<file path="config.mk">
export PLATFORM = ihp-sg13g2
export DESIGN_NAME = down_counter
export DESIGN_NICKNAME = d
export VERILOG_FILES = /design/src/rtl/down_counter.sv
export SDC_FILE = /design/constraint.sdc
export NUM_CORES = 1
export LEC_CHECK = 0
export BUFFER_PORTS_ARGS = -buffer_cell sg13g2_buf_2
export CAP_MARGIN = 20
export CORE_AREA = 20 20 83 86
export DETAILED_ROUTE_END_ITERATION = 6
export DIE_AREA = 0 0 103 106
export PLACE_DENSITY = 0.3
export SKIP_LAST_GASP = 1
export SYNTH_ARGS = -nofsm -noshare
export SYNTH_HDL_FRONTEND = slang
export SYNTH_SLANG_ARGS = --single-unit
</file>
<file path="constraint.sdc">
create_clock -name clk -period 1.8 [get_ports clk]
set_input_delay 0.09 -clock clk [delete_from_list [all_inputs] [get_ports clk]]
set_output_delay 0.09 -clock clk [all_outputs]
set_load 0.02 [all_outputs]
</file>
<file path="src/rtl/down_counter.sv">
// Loadable down counter with a zero flag; it stops at zero rather than wrapping.
module down_counter #(
  parameter int W = 4
) (
  input  logic         clk,
  input  logic         rst_n,
  input  logic         load,
  input  logic [W-1:0] load_val,
  input  logic         en,
  output logic [W-1:0] count,
  output logic         zero
);

  // Load has priority over decrement; the count holds once it reaches zero.
  always_ff @(posedge clk or negedge rst_n) begin
    if (!rst_n) begin
      count <= '0;
    end else if (load) begin
      count <= load_val;
    end else if (en && (count != '0)) begin
      count <= count - W'(1);
    end
  end

  assign zero = (count == '0);

endmodule

</file>
* Yosys cells after proc, flatten, opt, wreduce, memory -nomap -nowiden
Cells that the tools add are included.
Word-level totals: register bits 4, input port bits 8, output and inout port bits 5, logic and storage cells 8
Cells by class: $add $sub $neg 1, mux-type cells 2, reduce and logical (&&, ||, !) cells 4
Operators by type and width (number):
- $mux 4 | 2
- $logic_not 4->1 | 1
- $reduce_bool 4->1 | 1
- $sub 4x1->4 const B | 1
- $reduce_bool 2->1 | 1
- $logic_and 1x1->1 | 1

* Logic depth before layout (Yosys ltp)
Gate-level depths: netlist of run 1.
word-level depth 4, depth in mapped cells 3, depth with buffers taken out 3

* Worst setup path before layout of run 1
OpenSTA, ideal clock, no wires.
path kind reg-to-reg, start point register count[0], end point register count[0], setup time 0.122 ns, arrival time 0.748 ns, data required time 1.678 ns, setup slack 0.931 ns, stages on the path, launching flop included 4, buffers on the path 0, clock period less this slack 0.869 ns, cell sequence dfrbpq_1 > nor4_2 > o21ai_1 > mux2_1
Between the ends: cells in the longest elaborated chain, start to end 3, elaborated cells on any way between the ends 6, classes of those cells add/sub (1); mux (2); reduce/logical (3)
Ends and longest elaborated chain:
- start: declaration | line 10 | output logic [W-1:0] count,
- start signal: assignment | line 19 | count <= load_val;
- start signal: assignment | line 21 | count <= count - W'(1);
- $sub 4x1->4 or $reduce_bool 4->1 (tied branches) | line 21, 20
- $mux 4 or $logic_and 1x1->1 (tied branches) | line 20 | end else if (en && (count != '0)) begin
- $mux 4 or $reduce_bool 2->1 (tied branches)
Parallel ways exist; a longest one is shown, timed or not. The select of a mux whose other input is x is not followed. A chain may end at the register's enable or synchronous reset.

* Final worst setup path of run 1
start point register count[1], end point output port zero
Between the ends: cells in the longest elaborated chain, start to end 1
Ends and longest elaborated chain:
- $logic_not 4->1 | line 25 | assign zero = (count == '0);
- end: declaration | line 11 | output logic zero
Every way passes these cells.

==> results of run 1 <==
==> where the power goes <==
group | total, W | switching, W | internal [W]
clock network | 0.0000546 | 0.0000220 | 0.0000325
logic | 0.0000394 | 0.0000198 | 0.0000195
registers | 0.000140 | 0.00000952 | 0.000130
total | 0.000234 | 0.0000513 | 0.000182
==> logic make-up after synthesis <==
group           Yosys count  synth area share, %
compound gates            5                 11.7
buf+inv                   1                 1.35
simple gates             13                 33.8
flops                     4                 48.7
mux                       1                 4.50
==> routing by layer <==
layer   track usage, %  share of wire (%)  wire length (um)  vias up
Metal2            2.71                 36               380       95
Metal4               0               0.19                 2        0
Metal3            3.59                 64               686        2
Metal1               -                  -                 -      119
Metal5               0                  0                 0        -
==> worst min-delay path: cells and delay by family <==
kind	cells	cell delay, ns
AOI/OAI and AO/OA	1	0.04
buffers and inverters	1	0.06
and+or+nand+nor	1	0.04
==> worst min-delay path by stage <==
stage | end | slack [ns] | cells past startpoint
floorplan | count[1] | 0.17 | 1
global placement | count[3] | 0.27 | 3
detailed placement | count[3] | 0.26 | 3
CTS | count[3] | 0.12 | 3
global route | count[0] | 0.13 | 2
finish | count[3] | 0.12 | 3
==> cell type report <==
class | instances | area share (%)
repair buffers | 12 | 20.2
multi-input cells | 19 | 37.4
inverters | 1 | 1.01
clock buffers | 3 | 5.05
flip-flops and latches | 4 | 36.4
==> synth_stat cells <==
library cell     number
sg13g2_nand2_1        2
sg13g2_a21oi_1        1
sg13g2_nor3_1         1
sg13g2_nand3_1        1
sg13g2_a22oi_1        1
sg13g2_o21ai_1        3
sg13g2_nand2b_2       1
sg13g2_nand4_1        1
sg13g2_dfrbpq_1       4
sg13g2_mux2_1         1
sg13g2_nor4_2         1
sg13g2_nand2b_1       2
sg13g2_or3_2          1
sg13g2_nor2b_1        1
sg13g2_inv_1          1
sg13g2_nor2_1         2
==> metrics by stage <==
| stage | worst slack, ns | power [W] | cell area (um^2) | hold slack [ns] | instances |
|---|---|---|---|---|---|
| after floorplan | 0.931 | 0.000159 | 403 | 0.169 | 24 |
| after global placement | 1.00 | 0.000182 | 512 | 0.274 | 36 |
| after detailed placement | 1.04 | 0.000181 | 512 | 0.265 | 36 |
| after CTS | 0.986 | 0.000235 | 539 | 0.123 | 39 |
| after global routing | 0.935 | 0.000243 | 539 | 0.133 | 39 |
| final | 0.985 | 0.000234 | 539 | 0.123 | 39 |
==> results_dict.tcl, run 1 <==
set metrics [dict create \
    placement_rows 16 \
    synth.yosys.warnings 1 \
    width_of_the_die_um 103 \
    cts-root-to-sink-buffers 2 \
    detail_route.drc_violations 0 \
    max_freq_mhz 1230 \
    floorplan.initialDensity_pct 10.7 \
    routedWlPerCell_um 27.4 \
    setup_viol_count_final 0 \
    synthDominantAreaCellType "sg13g2_dfrbpq_1" \
    crit_path_max_fanout 7 \
    detail-route-antenna-nets 0 \
    global_route.overflow_total 0 \
    final.fill_count 292 \
    registers.top_by_ff_count "count" \
    gp_congestion 0.502 \
    crit_slowest_cell "sg13g2_dfrbpq_1" \
    result_of_the_run "complete, no violations" \
    maximum_number_of_pins_on_one_net_before_global_route_repair 9 \
    power.density_mw_per_mm2 433 \
    master_cell_of_the_clock_root_buffer "sg13g2_buf_2" \
    ys_ff_latch 4 \
    worstSetupPathType "reg -> out" \
    layout.nets 49 \
    final-seq-area_um2 196 \
    worstRegToRegCells 3 \
    antenna_violations_before_repair 0 \
    crit_path_end "zero" \
    synth.cell_area_um2 403 \
    period_share_pct 45.3 \
    biggest_regs "count: 4 flops" \
    max_cap_violations 0 \
    design.core.area_mm2 0.00377 \
    post_synth_inst_count 24 \
    cts_tree "done" \
    antenna_cell_count 0 \
    clk_transition_reported_paths_ns 0.03 \
    drt-total-wl_um 1070 \
    setup_total_negative_slack_ns 0 \
    total_clock_sinks 4 \
    total_routing_usage_reported_by_global_routing_pct 1.62 \
    dieHeight_um 106 \
    timing_max_transition_violations_final 0 \
    drive_above_1_share_pct 46.2 \
    crit_cells 2 \
    critPathLaunch "count[1]" \
    syn-num-nets 32 \
    io_pins 13 \
    worstPathRequired_ns 1.71 \
    timing.critical_path.from_type "flop" \
    worstReg2RegEnd "count[0]" \
    ff2ff_setup_slack_ns 1.03 \
    detail_route.first_pass.iterations 2 \
    area_growth_pct 33.8 \
    final_hold_viol_count 0 \
    worst_skew_pair.late_latency_ns 0.14 \
    avgViaCountPerCell 5.54 \
    numCtsBuffers 3 \
    cp.buffers_inverters 1 \
    crit_path_end_kind "output port" \
    timing_worst_slew_pin_value_ns 0.170 \
    cts_htree_levels 1 \
    syn-mean-instance-area_um2 16.8 \
    global_route_wire_length_before_repair_um 1720 \
    final_core_utilization_pct 14.3 \
    design.die.area_mm2 0.0109 \
    first_global_vias 278 \
    static-leakage-power_nw 202 \
    pins_over_their_fanout_limit 0 \
    largest_reg_flops 4 \
    slowest_stage_delay_on_critical_path_ns 0.24 \
    area_of_combinational_cells_with_multiple_inputs_um2 201 \
    layout_min_cycle_time_ns 0.815 \
    numPortBuffers 12 \
    holdCritStartpoint "load_val[3]" \
    reg2reg_from "count[1]" \
    tapCellCount 0 \
    postCtsSetupRepairBufs 0 \
    grt_setup_unrepaired "false" \
    sequential_share_of_the_synthesized_area_pct 48.7 \
    yosys.area.top_type_share_pct 48.7 \
    crit_chain "nor4_2 -> buf_2" \
    layout_commonest_cell "sg13g2_buf_2" \
    slew-limit-headroom_pct 93.2 \
    irDropWorstVdd_v 0.00210 \
    detail_route.iter0.violations 11 \
    post_cts.resized_instances 0 \
    hold_path_class "in -> reg" \
    mostFrequentLayoutCells "sg13g2_buf_2, sg13g2_dfrbpq_1, sg13g2_o21ai_1" \
    finalClockSkew_ns 0.00510 \
    detailroute.via_count 216 \
    worst-endpoint-arrival_ns 0.72 \
    holdBufCountCts 0 \
    synth.top_cells.by_area "sg13g2_dfrbpq_1, sg13g2_o21ai_1, sg13g2_nor4_2" \
    critical-path-top-delay-family "flip-flops" \
    synth_cell_types 16 \
]
(Power assumes the default switching activity.)
==> run 2: changes to the inputs <==
Clock period 1.8 ns to 0.8 ns, I/O delays scaled along.
==> results_dict.tcl, run 2 (synthesis results as in run 1) <==
set metrics [dict create \
    result_of_the_run "complete, no violations" \
    detail-route-antenna-nets 0 \
    avgViaCountPerCell 5.14 \
    drive_above_1_share_pct 51.2 \
    cts_htree_levels 1 \
    tapCellCount 0 \
    holdBufCountCts 0 \
    slew-limit-headroom_pct 93.7 \
    first_global_vias 247 \
    numPortBuffers 12 \
    io_pins 13 \
    static-leakage-power_nw 199 \
    global_route_wire_length_before_repair_um 1640 \
    layout.nets 52 \
    grt_setup_unrepaired "false" \
    critical-path-top-delay-family "simple AND/OR/NAND/NOR gates" \
    metal3RoutedLength_um 622 \
    maximum_number_of_pins_on_one_net_before_global_route_repair 9 \
    detail_route.drc_violations 0 \
    gp_congestion 0.498 \
    master_cell_of_the_clock_root_buffer "sg13g2_buf_2" \
    routedWlPerCell_um 26.0 \
    max_freq_mhz 1390 \
    crit_chain "nand2b_2 -> or3_2 -> a22oi_1" \
    cts_tree "done" \
    worstSetupPathType "reg -> reg" \
    design_power_total_w 0.000557 \
    total_routing_usage_reported_by_global_routing_pct 1.62 \
    antenna_cell_count 0 \
    hold_path_class "in -> reg" \
    max_cap_violations 0 \
    drt-total-wl_um 1120 \
    design.die.area_mm2 0.0109 \
    placement_rows 16 \
    setup_total_negative_slack_ns 0 \
    setup_viol_count_final 0 \
    largest_reg_flops 4 \
    timing.critical_path.from_type "flop" \
    detailroute.via_count 221 \
    detail_route.first_pass.iterations 2 \
    timing_worst_slew_pin_value_ns 0.157 \
    total_clock_sinks 4 \
    worst-endpoint-arrival_ns 0.74 \
    period_share_pct 90.0 \
    crit_slowest_cell "sg13g2_dfrbpq_2" \
    irDropWorstVdd_v 0.00273 \
    finalClockSkew_ns 0.00577 \
    layout_commonest_cell "sg13g2_buf_2" \
    floorplan.initialDensity_pct 10.7 \
    finish.cell_count_without_fillers 43 \
    cts-root-to-sink-buffers 2 \
    cp.buffers_inverters 0 \
    worstPathRequired_ns 0.82 \
    antenna_violations_before_repair 0 \
    crit_path_max_fanout 5 \
    power.density_mw_per_mm2 969 \
    final_hold_viol_count 0 \
    numCtsBuffers 3 \
    post_detail_place_hpwl_um 929 \
    pins_over_their_fanout_limit 0 \
    worst_skew_pair.late_latency_ns 0.14 \
    area_growth_pct 42.8 \
    registers.top_by_ff_count "count" \
    mostFrequentLayoutCells "sg13g2_buf_2, sg13g2_buf_1, sg13g2_dfrbpq_2" \
    global_route.overflow_total 0 \
    width_of_the_die_um 103 \
    final.fill_count 294 \
    numPlacedInstances 38 \
    design.core.area_mm2 0.00377 \
    detailroute.wirelength.metal4_um 0 \
    slowest_stage_delay_on_critical_path_ns 0.20 \
    dieHeight_um 106 \
    timing_max_transition_violations_final 0 \
    detail_route.iter0.violations 19 \
    metal2Wirelength_um 494 \
    clk_transition_reported_paths_ns 0.04 \
    final_core_utilization_pct 15.2 \
    biggest_regs "count: 4 flops" \
    layout_min_cycle_time_ns 0.720 \
    crit_path_end_kind "flop" \
]
run 2: cell count changes in the layout (fill, tap and decap cells not counted):
cell and delta:
sg13g2_buf_1 +4, sg13g2_dfrbpq_1 -4, sg13g2_dfrbpq_2 +4
run 2: worst paths after layout:
kind | start | endpoint | slack (ns) | cells after the start
setup reg to reg | count[0] | count[1] | 0.08 | 3
hold / removal | load_val[3] | count[3] | 0.06 | 3
min in group asynchronous | rst_n | count[0] | 0.10 | 1
max in group asynchronous | rst_n | count[3] | 0.67 | 1
hold reg to reg | count[3] | count[3] | 0.32 | 2
setup / recovery | count[0] | count[1] | 0.08 | 3
run 2: per-stage QoR:
step | instance area, um^2 | hold slack [ns] | worst slack [ns]
floorplan | 408 | 0.119 | -0.00843
global placement | 532 | 0.208 | 0.0474
detailed placement | 532 | 0.208 | 0.0564
CTS | 566 | 0.0610 | 0.0417
global route | 575 | 0.0718 | 0.0221
finish | 575 | 0.0645 | 0.0798
run 2: timing repair:
action,4_1_cts,5_1_grt
endpoints found under the setup margin,0,1
setup buffers,0,1
gates resized for setup,0,1
run 2: layout make-up:
cell class	count	area, um^2	area share (%)
multi-input cells	19	201	35.0
flip-flops and latches	4	203	35.3
repair buffers	15	131	22.7
clock buffers	4	34.5	5.99
inverters	1	5.44	0.946
run 2: worst register-to-register path, stage delays in order (launching register included):
cell and delay (ns):
sg13g2_dfrbpq_2 0.20, sg13g2_nand2b_2 0.14, sg13g2_or3_2 0.19, sg13g2_a22oi_1 0.06
run 2: metal layers:
metal   track usage [%]  up-vias  part of all wire [%]
Metal1                -      127                     -
Metal2             2.85       94                    44
Metal3             3.49        0                    56
Metal4                0        0                     0
Metal5                0        -                     0
run 2: power breakdown:
group          switching [W]  internal [W]
registers          0.0000126      0.000299
logic              0.0000533     0.0000490
clock network      0.0000558     0.0000872
==> run 3: changes to the inputs <==
Settings changed: CTS_BUF_LIST set to sg13g2_buf_16.
==> results_dict.tcl, run 3 (synthesis results as in run 1) <==
set metrics [dict create \
    timing.critical_path.from_type "flop" \
    timing_max_transition_violations_final 0 \
    area_growth_pct 69.4 \
    power.density_mw_per_mm2 1570 \
    routedWlPerCell_um 26.4 \
    reg2reg_from "count[0]" \
    placement_rows 16 \
    tapCellCount 0 \
    slew-limit-headroom_pct 93.8 \
    slowest_stage_delay_on_critical_path_ns 0.20 \
    first_global_vias 251 \
    detailroute.via_count 221 \
    detail_route.first_pass.iterations 2 \
    irDropWorstVdd_v 0.00811 \
    crit_path_end_kind "flop" \
    final_critical_path_setup_slack_ns 0.0794 \
    worstSetupPathType "reg -> reg" \
    cts_tree "done" \
    pins_over_their_fanout_limit 0 \
    design.core.area_mm2 0.00377 \
    crit_chain "nand2b_2 -> or3_2 -> a22oi_1" \
    maximum_number_of_pins_on_one_net_before_global_route_repair 9 \
    global_route.overflow_total 0 \
    final_hold_viol_count 0 \
    holdCritStartpoint "load_val[3]" \
    worst-endpoint-arrival_ns 0.71 \
    mostFrequentLayoutCells "sg13g2_buf_2, sg13g2_dfrbpq_2, sg13g2_o21ai_1, sg13g2_buf_16, sg13g2_buf_1" \
    design.die.area_mm2 0.0109 \
    clk_transition_reported_paths_ns 0.02 \
    worstPathRequired_ns 0.79 \
    finalClockSkew_ns 0.00115 \
    critPathLaunch "count[0]" \
    worst_skew_pair.late_latency_ns 0.12 \
    drt-total-wl_um 1130 \
    hold_path_class "in -> reg" \
    crit_path_max_fanout 5 \
    crit_slowest_cell "sg13g2_dfrbpq_2" \
    avgViaCountPerCell 5.14 \
    layout_commonest_cell "sg13g2_buf_2" \
    fin_hold_ws_ns 0.0886 \
    numCtsBuffers 3 \
    gp_congestion 0.498 \
    numPortBuffers 12 \
    numPlacedInstances 38 \
    dieHeight_um 106 \
    grt_setup_unrepaired "false" \
    global_route_wire_length_before_repair_um 1690 \
    biggest_regs "count: 4 flops" \
    antenna_cell_count 0 \
    ff2ff_setup_slack_ns 0.08 \
    detail_route.drc_violations 0 \
    post_detail_place_hpwl_um 929 \
    design_power_total_w 0.00107 \
    period_share_pct 90.1 \
    detail-route-antenna-nets 0 \
    setup_viol_count_final 0 \
    width_of_the_die_um 103 \
    total_routing_usage_reported_by_global_routing_pct 1.63 \
    finish.cell_count_without_fillers 43 \
    floorplan.initialDensity_pct 10.7 \
    dp_slack_ns 0.0564 \
    setup_total_negative_slack_ns 0 \
    static-leakage-power_nw 196 \
    drive_above_1_share_pct 51.2 \
    antenna_violations_before_repair 0 \
    io_pins 13 \
    timing_worst_slew_pin_value_ns 0.155 \
    result_of_the_run "complete, no violations" \
    master_cell_of_the_clock_root_buffer "sg13g2_buf_16" \
    registers.top_by_ff_count "count" \
    largest_reg_flops 4 \
    cts_htree_levels 1 \
    total_clock_sinks 4 \
    layout_min_cycle_time_ns 0.721 \
    max_cap_violations 0 \
    max_freq_mhz 1390 \
    detail_route.iter0.violations 11 \
    layout.nets 52 \
    cts-root-to-sink-buffers 2 \
]
==> run 3: layer usage <==
layer	GRT usage [%]	vias up	routed length (um)
Metal3	3.29	0	610
Metal1	-	128	-
Metal2	3.17	93	524
Metal5	0	-	0
Metal4	0	0	0
==> run 3: per-stage QoR <==
step | cell area (um^2) | util (%)
2_1_floorplan | 408 | -
3_3_place_gp | 532 | 14.1
3_5_place_dp | 532 | 14.1
4_1_cts | 673 | 17.8
5_1_grt | 682 | 18.1
6_report | 682 | 18.1
==> run 3: where the power goes <==
group          total (W)  switching, W  internal (W)
sequential      0.000313     0.0000128      0.000300
combinational   0.000102     0.0000534     0.0000490
clock           0.000654      0.000107      0.000547
==> run 3: critical path, delay by kind of cell, from the launching register on <==
| family | cells | cell delay [ns] |
|---|---|---|
| AO/OA/AOI/OAI | 1 | 0.07 |
| flip-flops | 1 | 0.20 |
| AND/OR/NAND/NOR | 2 | 0.33 |
==> run 3: worst paths after layout <==
path,to,depth (start not counted)
worst max register to register,count[1],3
max in group asynchronous,count[3],1
worst max-delay path,count[1],3
worst min register to register,count[3],2
worst min-delay path,count[3],3
min in group asynchronous,count[0],1
==> run 3: final cells by class <==
cell class	count	area, um^2
Sequential cell	4	203
Multi-Input combinational cell	19	201
Timing Repair Buffer	15	131
Inverter	1	5.44
Clock buffer	3	136
Fill cell	286	3090
Clock inverter	1	5.44
==> run 3: what timing repair did <==
item / 4_1_cts / 5_1_grt
hold buffers: 0 / 0
setup buffers: 0 / 1
resized for setup: 0 / 1
hold endpoints to repair: 0 / 0
setup endpoints to repair: 0 / 1
